[config.mk]
export PLATFORM = asap7
export DESIGN_NAME = mem_arbiter
export DESIGN_NICKNAME = d
export VERILOG_FILES = /design/src/rtl/mem_arbiter_pkg.sv /design/src/rtl/mem_arbiter_watchdog.sv /design/src/rtl/mem_arbiter.sv
export SDC_FILE = /design/constraint.sdc
export NUM_CORES = 1
export LEC_CHECK = 0
export ABC_AREA = 1
export BUFFER_PORTS_ARGS = -buffer_cell BUFx3_ASAP7_75t_R
export CORE_AREA = 1 1 13.2 13.4
export CORNER = BC
export CTS_BUF_LIST = BUFx8_ASAP7_75t_R
export DETAILED_ROUTE_END_ITERATION = 16
export DIE_AREA = 0 0 14.2 14.4
export PLACE_DENSITY_LB_ADDON = 0.15
export SYNTH_ARGS = -nofsm -noshare
export SYNTH_HDL_FRONTEND = slang
export SYNTH_SLANG_ARGS = --single-unit
[constraint.sdc]
# times in ps, capacitances in fF
create_clock -name clk -period 250 [get_ports clk]
set_input_delay 50 -clock clk [delete_from_list [all_inputs] [get_ports clk]]
set_output_delay 50 -clock clk [all_outputs]
set_load 2 [all_outputs]
[src/rtl/mem_arbiter_pkg.sv]
// Shared definitions for the two-master memory arbiter: state encoding,
// default timeout/error values and the wait-counter width helper.
package mem_arbiter_pkg;

    typedef enum logic [1:0] {
        ST_IDLE   = 2'd0,
        ST_GRANT0 = 2'd1,
        ST_GRANT1 = 2'd2,
        ST_HOLD   = 2'd3
    } arb_state_e;

    localparam int unsigned DEFAULT_TIMEOUT_CYCLES = 255;
    localparam logic [31:0] DEFAULT_ERR_RDATA      = 32'hFFFF_FFFF;

    // Counter must hold 0..limit; a zero limit still needs one bit.
    function automatic int unsigned wait_cnt_width(input int unsigned limit);
        return (limit < 1) ? 1 : $clog2(limit + 1);
    endfunction

endpackage

[src/rtl/mem_arbiter_watchdog.sv]
// Saturating wait counter for a granted transfer; expire is high while the
// count sits at LIMIT.
module mem_arb_watchdog
    import mem_arbiter_pkg::*;
#(
    parameter int unsigned LIMIT = DEFAULT_TIMEOUT_CYCLES
) (
    input  logic clk,
    input  logic resetn,
    input  logic clear,
    input  logic enable,
    output logic expire
);

    localparam int unsigned W       = wait_cnt_width(LIMIT);
    localparam logic [W-1:0] LIMIT_V = W'(LIMIT);

    logic [W-1:0] count_q, count_d;

    always_comb begin
        count_d = count_q;
        if (clear) begin
            count_d = '0;
        end else if (enable && (count_q != LIMIT_V)) begin
            count_d = count_q + W'(1);
        end
    end

    always_ff @(posedge clk) begin
        if (!resetn) begin
            count_q <= '0;
        end else begin
            count_q <= count_d;
        end
    end

    assign expire = (count_q == LIMIT_V);

endmodule

[src/rtl/mem_arbiter.sv]
// Two-master arbiter onto a shared peripheral bus with round-robin or fixed
// priority, one cycle of arbitration latency and a timeout abort path.
module mem_arbiter
    import mem_arbiter_pkg::*;
#(
    parameter int unsigned TIMEOUT_CYCLES = DEFAULT_TIMEOUT_CYCLES,
    parameter bit          ROUND_ROBIN    = 1'b1,
    parameter logic [31:0] ERR_RDATA      = DEFAULT_ERR_RDATA
) (
    input  logic        clk,
    input  logic        resetn,
    input  logic        m0_valid,
    output logic        m0_ready,
    input  logic [31:0] m0_addr,
    input  logic [31:0] m0_wdata,
    input  logic [3:0]  m0_wstrb,
    output logic [31:0] m0_rdata,
    input  logic        m1_valid,
    output logic        m1_ready,
    input  logic [31:0] m1_addr,
    input  logic [31:0] m1_wdata,
    input  logic [3:0]  m1_wstrb,
    output logic [31:0] m1_rdata,
    output logic        s_valid,
    input  logic        s_ready,
    output logic [31:0] s_addr,
    output logic [31:0] s_wdata,
    output logic [3:0]  s_wstrb,
    input  logic [31:0] s_rdata,
    output logic        timeout_pulse,
    output logic [31:0] timeout_addr
);

    arb_state_e  state_q, state_d;
    logic        last_q, last_d;
    logic [31:0] timeout_addr_q, timeout_addr_d;

    logic        granted;
    logic        grant_sel;
    logic [31:0] g_addr;
    logic [31:0] g_wdata;
    logic [3:0]  g_wstrb;
    logic        wd_expire;
    logic        done;
    logic [31:0] ret_rdata;

    assign granted   = (state_q == ST_GRANT0) || (state_q == ST_GRANT1);
    assign grant_sel = (state_q == ST_GRANT1);
    assign g_addr    = grant_sel ? m1_addr  : m0_addr;
    assign g_wdata   = grant_sel ? m1_wdata : m0_wdata;
    assign g_wstrb   = grant_sel ? m1_wstrb : m0_wstrb;

    mem_arb_watchdog #(
        .LIMIT (TIMEOUT_CYCLES)
    ) u_watchdog (
        .clk    (clk),
        .resetn (resetn),
        .clear  (!granted),
        .enable (granted && !s_ready),
        .expire (wd_expire)
    );

    // last_q remembers the most recently served master (1 = m1), so a tie
    // goes to the other one when round-robin is enabled.
    always_comb begin
        state_d        = state_q;
        last_d         = last_q;
        timeout_addr_d = timeout_addr_q;
        case (state_q)
            ST_IDLE: begin
                if (m0_valid && m1_valid) begin
                    state_d = (ROUND_ROBIN && !last_q) ? ST_GRANT1 : ST_GRANT0;
                end else if (m0_valid) begin
                    state_d = ST_GRANT0;
                end else if (m1_valid) begin
                    state_d = ST_GRANT1;
                end
            end
            ST_GRANT0, ST_GRANT1: begin
                if (s_ready) begin
                    state_d = ST_IDLE;
                    last_d  = grant_sel;
                end else if (wd_expire) begin
                    state_d        = ST_HOLD;
                    last_d         = grant_sel;
                    timeout_addr_d = g_addr;
                end
            end
            ST_HOLD: state_d = ST_IDLE;
            default: state_d = ST_IDLE;
        endcase
    end

    always_ff @(posedge clk) begin
        if (!resetn) begin
            state_q        <= ST_IDLE;
            last_q         <= 1'b1;
            timeout_addr_q <= '0;
        end else begin
            state_q        <= state_d;
            last_q         <= last_d;
            timeout_addr_q <= timeout_addr_d;
        end
    end

    // Every output is forced low while resetn is asserted, even mid-grant.
    assign s_valid       = resetn && granted;
    assign s_addr        = s_valid ? g_addr  : '0;
    assign s_wdata       = s_valid ? g_wdata : '0;
    assign s_wstrb       = s_valid ? g_wstrb : '0;
    assign done          = s_valid && (s_ready || wd_expire);
    assign ret_rdata     = s_ready ? s_rdata : ERR_RDATA;
    assign m0_ready      = done && !grant_sel;
    assign m1_ready      = done && grant_sel;
    assign m0_rdata      = m0_ready ? ret_rdata : '0;
    assign m1_rdata      = m1_ready ? ret_rdata : '0;
    assign timeout_pulse = s_valid && !s_ready && wd_expire;
    assign timeout_addr  = resetn ? timeout_addr_q : '0;

endmodule

# Word level (Yosys, flattened, before mapping)

Index checks and enable logic that the tools add are counted.

Word-level logic and storage cells: 52
Flip-flop bits (word level): 43
Output and inout bits: 168
Input port bits: 173

Add/sub/neg operators: 1
Reductions and logical operators: 20
Bitwise gates (word level): 1
Muxes and demuxes: 19
Equal/unequal tests: 7

Operators by type and width:

| cell                  | count |
|---|---|
| $mux W32              | 8 |
| $mux W2               | 6 |
| $logic_and A1 B1 Y1   | 9 |
| $add A8 B1 Y8 const B | 1 |
| $eq A8 B8 Y1 const B  | 1 |
| $mux W4               | 2 |
| $ne A8 B8 Y1 const B  | 1 |
| $pmux W2 S3           | 1 |
| $reduce_and A2 Y1     | 3 |
| $eq A2 B2 Y1 const B  | 2 |
| $ne A4 B4 Y1 const B  | 1 |
| $ne A3 B3 Y1 const B  | 1 |
| $reduce_and A3 Y1     | 1 |
| $eq A2 B1 Y1 const B  | 1 |
| $logic_not A1 Y1      | 2 |
| $logic_not A2 Y1      | 1 |
| $logic_or A1 B1 Y1    | 2 |
| $mux W1               | 2 |
| $reduce_bool A2 Y1    | 1 |
| $reduce_or A2 Y1      | 1 |
| $not A1 Y1            | 1 |

# Longest topological paths before layout

Gate-level depths: netlist (run 1).

Depth in word-level cells: 6
Depth in mapped cells: 8
Mapped depth without buffers: 7

# Cells and area by module

From an unflattened synthesis (run 1), not the netlist that was laid out.

Cell total of the unflattened synthesis: 644
Area total of the unflattened synthesis: 66.339 µm²

By module, submodules not included:

| module           | area each (µm²) | times used | sequential area each (µm²) | cells each |
|---|---|---|---|---|
| mem_arbiter      | 59.180          | 1          | 10.206                     | 588 |
| mem_arb_watchdog | 7.159           | 1          | 2.333                      | 56 |

# Least setup slack after synthesis (run 1)

OpenSTA, ideal clock, no wires.

Kind: reg-to-output
Start point: register u_watchdog.count_q[1]
End point: output m1_rdata[2]
Buffers on the path: 2
Data arrival time: 168.0 ps
Stages on the path, launching flop included: 9
Slack: 32.0 ps
Data required time: 200.0 ps
Path through: DFFHQNx1 NOR2x2 NAND2x2 NOR2x2 NOR2x2 OR3x1 BUFx6f BUFx6f NOR2x1

Word-level cells in the longest chain between the ends: 5

Ends and longest elaborated chain:

| item                   | line                       | RTL |
|---|---|---|
| start, declared        | mem_arbiter_watchdog.sv:18 | `logic [W-1:0] count_q, count_d;` |
| start signal, assigned | mem_arbiter_watchdog.sv:33 | `count_q <= count_d;` |
| $eq A8 B8 Y1           | mem_arbiter_watchdog.sv:37 | `assign expire = (count_q == LIMIT_V);` |
| $logic_or A1 B1 Y1     | mem_arbiter.sv:111         | `assign done = s_valid && (s_ready \|\| wd_expire);` |
| $logic_and A1 B1 Y1    | mem_arbiter.sv:111         |  |
| $logic_and A1 B1 Y1    | mem_arbiter.sv:114         | `assign m1_ready = done && grant_sel;` |
| $mux W32               | mem_arbiter.sv:116         | `assign m1_rdata = m1_ready ? ret_rdata : '0;` |
| end, declared          | mem_arbiter.sv:23          | `output logic [31:0] m1_rdata,` |

No other way between the ends.

# Worst setup path after layout (run 1)

Start point: register state_q[0]
End point: output s_wstrb[1]

Word-level cells in the longest chain between the ends: 4
Elaborated cells on any way between the ends: 6
Classes of those cells: 2 x eq/ne; 2 x mux; 2 x reduce/logical

Ends and longest elaborated chain:

| item                                         | line                                 | RTL |
|---|---|---|
| start, declared                              | mem_arbiter.sv:34                    | `arb_state_e state_q, state_d;` |
| start signal, assigned                       | mem_arbiter.sv:100                   | `state_q <= state_d;` |
| $eq A2 B1 Y1 or $eq A2 B2 Y1 (tied branches) | mem_arbiter.sv:47, mem_arbiter.sv:48 |  |
| $logic_or A1 B1 Y1                           | mem_arbiter.sv:47                    | `assign granted = (state_q == ST_GRANT0) \|\| (state_q == ST_GRANT1);` |
| $logic_and A1 B1 Y1                          | mem_arbiter.sv:107                   | `assign s_valid = resetn && granted;` |
| $mux W4 (*)                                  | mem_arbiter.sv:110                   | `assign s_wstrb = s_valid ? g_wstrb : '0;` |
| end, declared                                | mem_arbiter.sv:28                    | `output logic [3:0] s_wstrb,` |

Mark *: on every way between the ends. The rest lies on a longest branch, timed or not.

==> out/results.txt, run 1 <==
largest net degree at the start of global routing = 44
HPWL after DPL = 1700 um
wl on M2 = 679 um
Layout area overhead = 65.4%
synthesized instance count = 602
Die Ht = 14.4 um
Syn Area/Cell = 0.108 sq um
Layout Skew = 2.25 ps
vias per inst = 6.34
# rows = 45
CTS tree = built
sequential power share = 0.170
first-pass GRT wire length = 3090 um
# setup viols final = 135
core box area = 148 sq um
share of the synthesized area in the top cell type = 0.231
storage element area = 12.6 sq um
CP top delay family = buffers and inverters
VDD IR max = 4170 uV
CP most frequent cell = BUFx3
gpl congestion = 0.613
max-cap violation count = 0
CP Capture Type = output port
Clk pwr share = 0.119
WS Path Type = reg -> out
number of global-route vias before repair = 6,142
Layout Cells excl Fill = 1,041
peak fanout along the critical path = 7
clk buf depth = 2
max-slew violations = 0
Worst Setup Start Kind = flop
post-synthesis sequential area ratio = 0.193
multi-input logic area = 48.4 sq um
post-route minimum period = 265 ps
fin util = 0.726
FILL cells = 757
Ports = 341
Die ar. = 204 sq um
flop and latch count out of synthesis = 43
CTS buffer count = 5
grt total ovfl = 0
DR DRC count = 0
critical path depth = 8
Placed Instances = 1,002
Clock Sink Count = 43
gr usage total = 0.117
Slew HR = 0.674
RSZ-0062 raised after global routing = yes
Initial Util = 0.439
# H-tree levels = 2
Synth area leader = NOR2x1
Ant. Diodes = 0
Final Net Count = 1,123
Worst-Skew Late Latency = 37 ps
CP arrival = 215 ps
Routed Antenna Nets = 0
YS warnings = 1
DR WL M3 = 1060 um
P per Cell Area = 15,200 nW/um^2
CP peak stage delay = 48 ps
Setup WS post-layout = -14.8 ps
crit path max-delay cell type = DFFHQNx2
WP data required = 200 ps
status = finished, violations left
Starting DRT DRC Count = 147
R2R depth = 9
switching pwr = 642 uW
power share of the combinational group = 0.711
crit-path cells = BUFx3 -> XOR2x2 -> NAND2x2 -> INVx3 -> BUFx6f -> BUFx12f -> AND2x2 -> BUFx3
internal power = 983 uW
via count = 6,597
iteration count of the initial detailed-routing pass = 4
violated checks = setup timing
Die X = 14.2 um
HP Class = in -> reg
final period utilization = 1.06
Synth area leaders = NOR2x1, DFFHQNx1, AND2x2
port buffer count = 340
synthesized cell area = 64.8 sq um
Slew @ Worst Pin = 104 ps
Async S/R FF share, synth = 0
fraction of layout cells with a size suffix above 1 = 0.546
sw frac = 0.395
Hold WS = 29.5 ps
final WL = 2250 um
Most used DFF post-synth = DFFHQNx1
Routed WL per cell = 2.16 um
syn_nets = 775
Peak Freq = 3780 MHz
Final Hold Fails = 0
Bufs and invs on worst path = 5
Leak Pwr = 0.0807 uW
cts hold-fix bufs = 0
CTS clk-pin slew, worst paths = 14 ps
WL M4 = 336 um
Cell variety after synth = 23
hold path cells = 3
CTS Root Cell = BUFx8
-- area by class of cell --
| class | instances | area share |
|---|---|---|
| clock buffers | 5 | 0.00816 |
| clock inverters | 3 | 0.00218 |
| inverters | 53 | 0.0226 |
| multi-input cells | 455 | 0.452 |
| flip-flops and latches | 43 | 0.117 |
| well taps | 90 | 0.0245 |
| repair buffers | 392 | 0.374 |
-- worst paths after layout --
path                    startpoint               endpoint  slack (ps)
max                     state_q[0]             s_wstrb[1]         -15
min                         resetn             state_q[0]          30
max reg2reg             state_q[0]     timeout_addr_q[26]          12
min reg2reg  u_watchdog.count_q[7]  u_watchdog.count_q[7]          37
-- synthesized netlist by cell type, types with 2 or more instances --
cell type  instances
BUFx12f            3
INVx2              4
INVx1             49
OR3x1              2
AND2x2            72
NOR2x2             7
NOR2x1           171
DFFHQNx1          43
AOI21x1            6
BUFx6f            11
NAND2x1           41
AO21x1            42
NAND2x2            3
AOI211x1          32
BUFx2             31
BUFx3              6
AND3x1            36
OAI21x1           38
-- metal layers --
layer / global-route usage / vias up
M7: 0 / -
M5: 0.0581 / 2
M4: 0.0520 / 191
M1: - / 2590
M2: 0.233 / 3294
M3: 0.231 / 520
M6: 0 / 0
-- cell families after synthesis --
group           Yosys count  share of synthesized area
flops                    43                      0.193
compound gates          119                      0.224
simple gates            335                      0.464
buf+inv                 104                      0.117
xor+xnor                  1                    0.00247
-- flip-flops by register name, indices dropped and copies added, names as in the netlist --
register            cells
timeout_addr_q         32
last_q                  1
state_q                 2
u_watchdog.count_q      8
-- tightest hold or removal path, stage by stage --
cell	delay [ps]
BUFx3	14
OAI21x1	6
AOI21x1	6
-- metrics by stage --
| stage | total power (uW) | instance area [sq um] | TNS [ps] | worst slack, ps |
|---|---|---|---|---|
| 4_1_cts | 1380 | 98.1 | -544 | -9.42 |
| 6_report | 1630 | 107 | -1202 | -14.8 |
| 2_1_floorplan | 866 | 64.8 | 0 | 32.0 |
| 3_5_place_dp | 1140 | 94.6 | 0 | 17.1 |
| 5_1_grt | 1670 | 107 | -1986 | -19.2 |
| 3_3_place_gp | 1140 | 94.6 | 0 | 18.3 |
-- power groups by stage --
stage	Combinational (uW)	Clock, uW	Sequential (uW)
detailed placement	858	0	286
finish	1160	194	276
CTS	910	197	275
floorplan	583	0	284
global placement	850	0	286
global route	1190	205	275
-- placed cells by master, fill, tap and decap left out --
| master | instances |
|---|---|
| BUFx3 | 324 |
| NAND2x2 | 16 |
| NOR2x2 | 19 |
| OR3x2 | 2 |
| BUFx4f | 3 |
| AOI211x1 | 32 |
| AND2x4 | 38 |
| BUFx24 | 1 |
| NOR3x1 | 1 |
| BUFx8 | 5 |
| NAND3x1 | 1 |
| OA21x2 | 1 |
| DFFHQNx1 | 41 |
| AND3x1 | 36 |
| XOR2x2 | 1 |
| AND2x2 | 34 |
| BUFx12f | 10 |
| NAND2x1 | 28 |
| BUFx6f | 49 |
| AO21x1 | 42 |
| BUFx10 | 2 |
| INVx3 | 2 |
| OR4x1 | 1 |
| INVx5 | 1 |
| BUFx4 | 1 |
| NOR2x1 | 159 |
| INVx1 | 47 |
| DFFHQNx2 | 2 |
| BUFx16f | 2 |
| INVx2 | 6 |
| OAI21x1 | 38 |
| AOI21x1 | 6 |
-- repair_timing --
action / CTS / global route
endpoints found under the setup margin: 135 / 134
gates cloned: 4 / 8
gates resized for setup: 34 / 149
setup buffers: 12 / 7
pin swaps: 3 / 26
No activity file was read; power rests on OpenSTA's default activity.
==> run 2, diff against run 1 <==
--- a/config.mk
+++ b/config.mk
@@ -12,7 +12,9 @@
 export CTS_BUF_LIST = BUFx8_ASAP7_75t_R
 export DETAILED_ROUTE_END_ITERATION = 16
 export DIE_AREA = 0 0 14.2 14.4
+export GPL_TIMING_DRIVEN = 0
 export PLACE_DENSITY_LB_ADDON = 0.15
+export RECOVER_POWER = 25
 export SYNTH_ARGS = -nofsm -noshare
 export SYNTH_HDL_FRONTEND = slang
 export SYNTH_SLANG_ARGS = --single-unit
==> run 2 against run 1 <==
Net effect: the run still ends with setup timing unresolved; via count grew 3.1%; register-to-register slack lost 3 ps; core utilization grew 3.9 points; largest cell class unchanged; critical path type unchanged; fmax shrank 0.64%; cell area grew 5.4%; sequential share of layout area shrank 0.60 points; count of clock-buffer cells in the layout is the same; largest power group unchanged; non-clock buffer count grew 55.
==> out/results.txt, run 2 (same netlist as run 1, synthesis figures left out) <==
Ant. Diodes = 0
RSZ-0062 raised after global routing = yes
# setup viols final = 135
vias per inst = 6.19
WS Path Type = reg -> out
Hold WS = 27.4 ps
# rows = 45
final period utilization = 1.07
Peak Freq = 3750 MHz
peak fanout along the critical path = 10
number of flip-flops in the largest register = 32
Worst Setup Start Kind = flop
HP Class = in -> reg
CP Capture Type = output port
largest net degree at the start of global routing = 19
Ports = 341
CTS Root Cell = BUFx8
most common cell after layout, fill and taps aside = BUFx3
Die X = 14.2 um
Layout Skew = 2.63 ps
Setup WS post-layout = -16.5 ps
crit path max-delay cell type = DFFHQNx1
status = finished, violations left
DR DRC count = 0
first-pass GRT wire length = 3270 um
Final Net Count = 1,180
Slew @ Worst Pin = 56.0 ps
post-route minimum period = 266 ps
CP arrival = 217 ps
Die ar. = 204 sq um
crit-path cells = NOR2x1 -> NAND2x2 -> NOR2x2 -> NOR2x2 -> OR3x1 -> BUFx6f -> BUFx12f -> NOR2x1 -> BUFx3
core box area = 148 sq um
Die Ht = 14.4 um
iteration count of the initial detailed-routing pass = 3
Regs by FF count = timeout_addr_q: 32 flops, u_watchdog.count_q: 8 flops, state_q: 2 flops
Initial Util = 0.439
Pwr Total = 1710 uW
P per Cell Area = 15,200 nW/um^2
CP peak stage delay = 42 ps
Starting DRT DRC Count = 148
WP data required = 200 ps
port buffer count = 340
Final Hold Fails = 0
CP top delay family = simple AND/OR/NAND/NOR gates
CTS buffer count = 5
Leak Pwr = 0.0881 uW
multi-input logic area = 48.6 sq um
storage element area = 12.6 sq um
VDD IR max = 4340 uV
max-cap violation count = 0
gpl congestion = 0.603
grt total ovfl = 0
HPWL after DPL = 1790 um
gr usage total = 0.125
# H-tree levels = 2
Bufs and invs on worst path = 3
Clock Sink Count = 43
Routed WL per cell = 2.13 um
Finished Cell Area = 113 sq um
max-slew violations = 0
highest-count cells in the layout ignoring fill and taps = BUFx3, NOR2x1, BUFx6f
Slew HR = 0.825
CTS clk-pin slew, worst paths = 14 ps
final WL = 2340 um
clk buf depth = 2
dpl cell area = 97.2 sq um
number of global-route vias before repair = 6,288
FILL cells = 784
Routed Antenna Nets = 0
Worst-Skew Late Latency = 37 ps
via count = 6,802
CTS tree = built
violated checks = setup timing
Largest Register = timeout_addr_q
fraction of layout cells with a size suffix above 1 = 0.566
setup tns final = -1646 ps
Layout area overhead = 74.4%
[run 2: per-stage QoR]
| stage | utilization | instances | setup slack (ps) |
|---|---|---|---|
| after floorplan | - | 602 | 32.0 |
| after global placement | 0.658 | 1032 | 2.31 |
| after detailed placement | 0.658 | 1032 | 2.04 |
| after CTS | 0.700 | 1066 | -10.9 |
| after global routing | 0.766 | 1098 | -21.9 |
| final | 0.766 | 1098 | -16.5 |
[run 2: layout make-up]
| cell class | count | share of cell area |
|---|---|---|
| timing repair buffer | 398 | 0.339 |
| clock buffer | 5 | 0.00774 |
| clock inverter | 3 | 0.00129 |
| buffer | 49 | 0.0653 |
| tap | 90 | 0.0232 |
| timing repair inverter | 2 | 0.00129 |
| sequential | 43 | 0.111 |
| multi-input combinational | 455 | 0.430 |
| inverter | 53 | 0.0215 |
[run 2: repair_timing]
item / CTS / global route
resized for setup: 72 / 166
hold buffers: 0 / 0
cloned: 4 / 12
setup endpoints to repair: 136 / 135
setup buffers: 23 / 21
pin swaps: 9 / 28
[run 2: worst paths after layout]
kind                               from                    end  slack [ps]  cells after the start
hold reg to reg   u_watchdog.count_q[7]  u_watchdog.count_q[7]          38                      1
hold / removal                   resetn             state_q[0]          27                      3
setup / recovery  u_watchdog.count_q[3]            m0_rdata[9]         -16                      9
setup reg to reg             state_q[0]     timeout_addr_q[18]           9                     11
[run 2: routing by layer]
layer	part of all wire	vias up	global-route usage	wire, um
M7	0	-	0	0
M6	0	0	0	0
M5	0.082	0	0.0589	191
M4	0.15	185	0.0631	339
M3	0.45	551	0.238	1060
M2	0.32	3362	0.252	747
M1	-	2704	-	-
[run 2: power breakdown]
part	switching [uW]	leakage, uW	internal [uW]
Sequential	6.33	0.00713	270
Clock	89.0	0.000826	94.0
Combinational	570	0.0801	685
[run 2: worst min-delay path: stages]
cell     delay (ps)
BUFx3            13
OAI21x1           6
AOI21x1           5
==> run 3, diff against run 2 <==
--- a/config.mk
+++ b/config.mk
@@ -15,6 +15,7 @@
 export GPL_TIMING_DRIVEN = 0
 export PLACE_DENSITY_LB_ADDON = 0.15
 export RECOVER_POWER = 25
+export SETUP_SLACK_MARGIN = 20.0
 export SYNTH_ARGS = -nofsm -noshare
 export SYNTH_HDL_FRONTEND = slang
 export SYNTH_SLANG_ARGS = --single-unit
==> run 3 against run 2 <==
Net effect: the flow still finishes with violations (setup timing); non-clock buffer count is 9 higher; die area stayed put; wire length is 2.0% higher; first-iteration DRC count is 14% lower; critical path depth stayed put; final cell count is 0.82% higher; power is 5.3% higher.
==> out/results.txt, run 3 (same netlist as run 1, synthesis figures left out) <==
Routed Antenna Nets = 0
Layout Skew = 2.45 ps
fraction of layout cells with a size suffix above 1 = 0.575
first-pass GRT wire length = 3500 um
violated checks = setup timing
Initial Util = 0.439
Final Hold Fails = 0
grt total ovfl = 0
Die ar. = 204 sq um
Clk pwr share = 0.101
WP data required = 200 ps
P per Cell Area = 15,400 nW/um^2
VDD IR max = 4890 uV
max-cap violation count = 0
gpl congestion = 0.603
max-slew violations = 0
via count = 6,835
Final Net Count = 1,189
Finished Cell Area = 117 sq um
Hold WS = 27.7 ps
Peak Freq = 3790 MHz
sw frac = 0.384
vias per inst = 6.17
CTS tree = built
gr usage total = 0.134
flop-to-flop setup slack = 6 ps
CP arrival = 214 ps
# H-tree levels = 2
port buffer count = 340
CTS Root Cell = BUFx8
core box area = 148 sq um
hold endpoint = state_q[0]
Die X = 14.2 um
worst r2r src = u_watchdog.count_q[3]
final period utilization = 1.06
HPWL after DPL = 1790 um
largest net degree at the start of global routing = 13
Layout area overhead = 80.5%
cts hold-fix bufs = 0
FILL cells = 726
status = finished, violations left
HP Class = in -> reg
Starting DRT DRC Count = 127
Regs by FF count = timeout_addr_q: 32 flops, u_watchdog.count_q: 8 flops, state_q: 2 flops
number of global-route vias before repair = 6,667
Worst Setup Start Kind = flop
Pwr Total = 1810 uW
iteration count of the initial detailed-routing pass = 4
# rows = 45
Ant. Diodes = 0
switching pwr = 693 uW
number of flip-flops in the largest register = 32
post-route minimum period = 264 ps
hold path start = resetn
Slew @ Worst Pin = 56.7 ps
clk buf depth = 2
internal power = 1110 uW
Leak Pwr = 0.0942 uW
hold path cells = 3
Routed WL per cell = 2.15 um
Setup WS post-layout = -13.8 ps
Slew HR = 0.823
Clock Sink Count = 43
most common cell after layout, fill and taps aside = BUFx3
power share of the combinational group = 0.745
DR DRC count = 0
sequential power share = 0.154
Ports = 341
dpl cell area = 97.2 sq um
CTS clk-pin slew, worst paths = 14 ps
R2R depth = 11
worst flop-to-flop path endpoint = timeout_addr_q[18]
dpl ws = 2.04 ps
final WL = 2380 um
# setup viols final = 135
Die Ht = 14.4 um
fin util = 0.792
peak fanout along the critical path = 10
RSZ-0062 raised after global routing = yes
Largest Register = timeout_addr_q
highest-count cells in the layout ignoring fill and taps = BUFx3, NOR2x1, BUFx6f
Worst-Skew Late Latency = 37 ps
WS Path Type = reg -> out
CP Capture Type = output port
CTS buffer count = 5
## run 3: changes by cell type in the layout (fill, tap and decap cells not counted), moves of 3 or more
cell     change
BUFx12f      +5
BUFx6f      +20
BUFx4f       -3
NAND2x1      -6
AND2x2      -16
NAND2x2      +6
AND2x4      +16
BUFx3       -13
## run 3: worst max path at each step
stage | slack, ps | cells past startpoint | from | end
final | -14 | 9 | u_watchdog.count_q[5] | m0_rdata[9]
after global routing | -20 | 9 | state_q[1] | s_addr[16]
after CTS | -10 | 9 | u_watchdog.count_q[5] | m1_rdata[4]
after detailed placement | 2 | 6 | state_q[1] | s_addr[3]
after global placement | 2 | 9 | s_ready | timeout_pulse
after floorplan | 32 | 8 | u_watchdog.count_q[1] | m1_rdata[2]
## run 3: power groups by stage
stage                     Combinational, uW  Clock (uW)  Sequential (uW)
after floorplan                         583           0              284
after global placement                  878           0              285
after detailed placement                880           0              285
after CTS                              1300         182              278
after global routing                   1380         191              278
final                                  1340         183              278
## run 3: routing by layer
| metal | global-route usage | share of wire | routed length, um | up-vias |
|---|---|---|---|---|
| M7 | 0 | 0 | 0 | - |
| M5 | 0.0581 | 0.078 | 186 | 0 |
| M4 | 0.0617 | 0.15 | 347 | 180 |
| M3 | 0.267 | 0.47 | 1110 | 527 |
| M6 | 0 | 0 | 0 | 0 |
| M2 | 0.270 | 0.31 | 741 | 3406 |
| M1 | - | - | - | 2722 |
## run 3: worst max-delay path: stages (launching register included)
cell	delay, ps
DFFHQNx1	45
NOR2x2	15
NAND2x2	9
NOR2x2	11
NOR2x2	10
OR3x1	23
BUFx6f	18
BUFx12f	17
NOR2x1	8
BUFx3	14
## run 3: cell type report
cell class	count	area (sq um)	area share
timing repair buffer	405	40.5	0.347
buffer	51	7.84	0.0671
sequential	43	12.6	0.107
inverter	53	2.42	0.0207
clock buffer	5	0.875	0.00748
clock inverter	3	0.146	0.00125
multi-input combinational	455	49.8	0.426
timing repair inverter	2	0.160	0.00137
tap	90	2.62	0.0224
## run 3: what timing repair did
item                       in CTS  in global routing
pin swaps                      56                 46
setup buffers                  43                  9
resized for setup             290                 26
setup endpoints to repair     136                161
cloned                         13                  2
## run 3: metrics by stage
step	TNS, ps	std cells
after global placement	0	1032
after detailed placement	0	1032
after floorplan	0	602
final	-1166	1107
after global routing	-1897	1107
after CTS	-777	1096
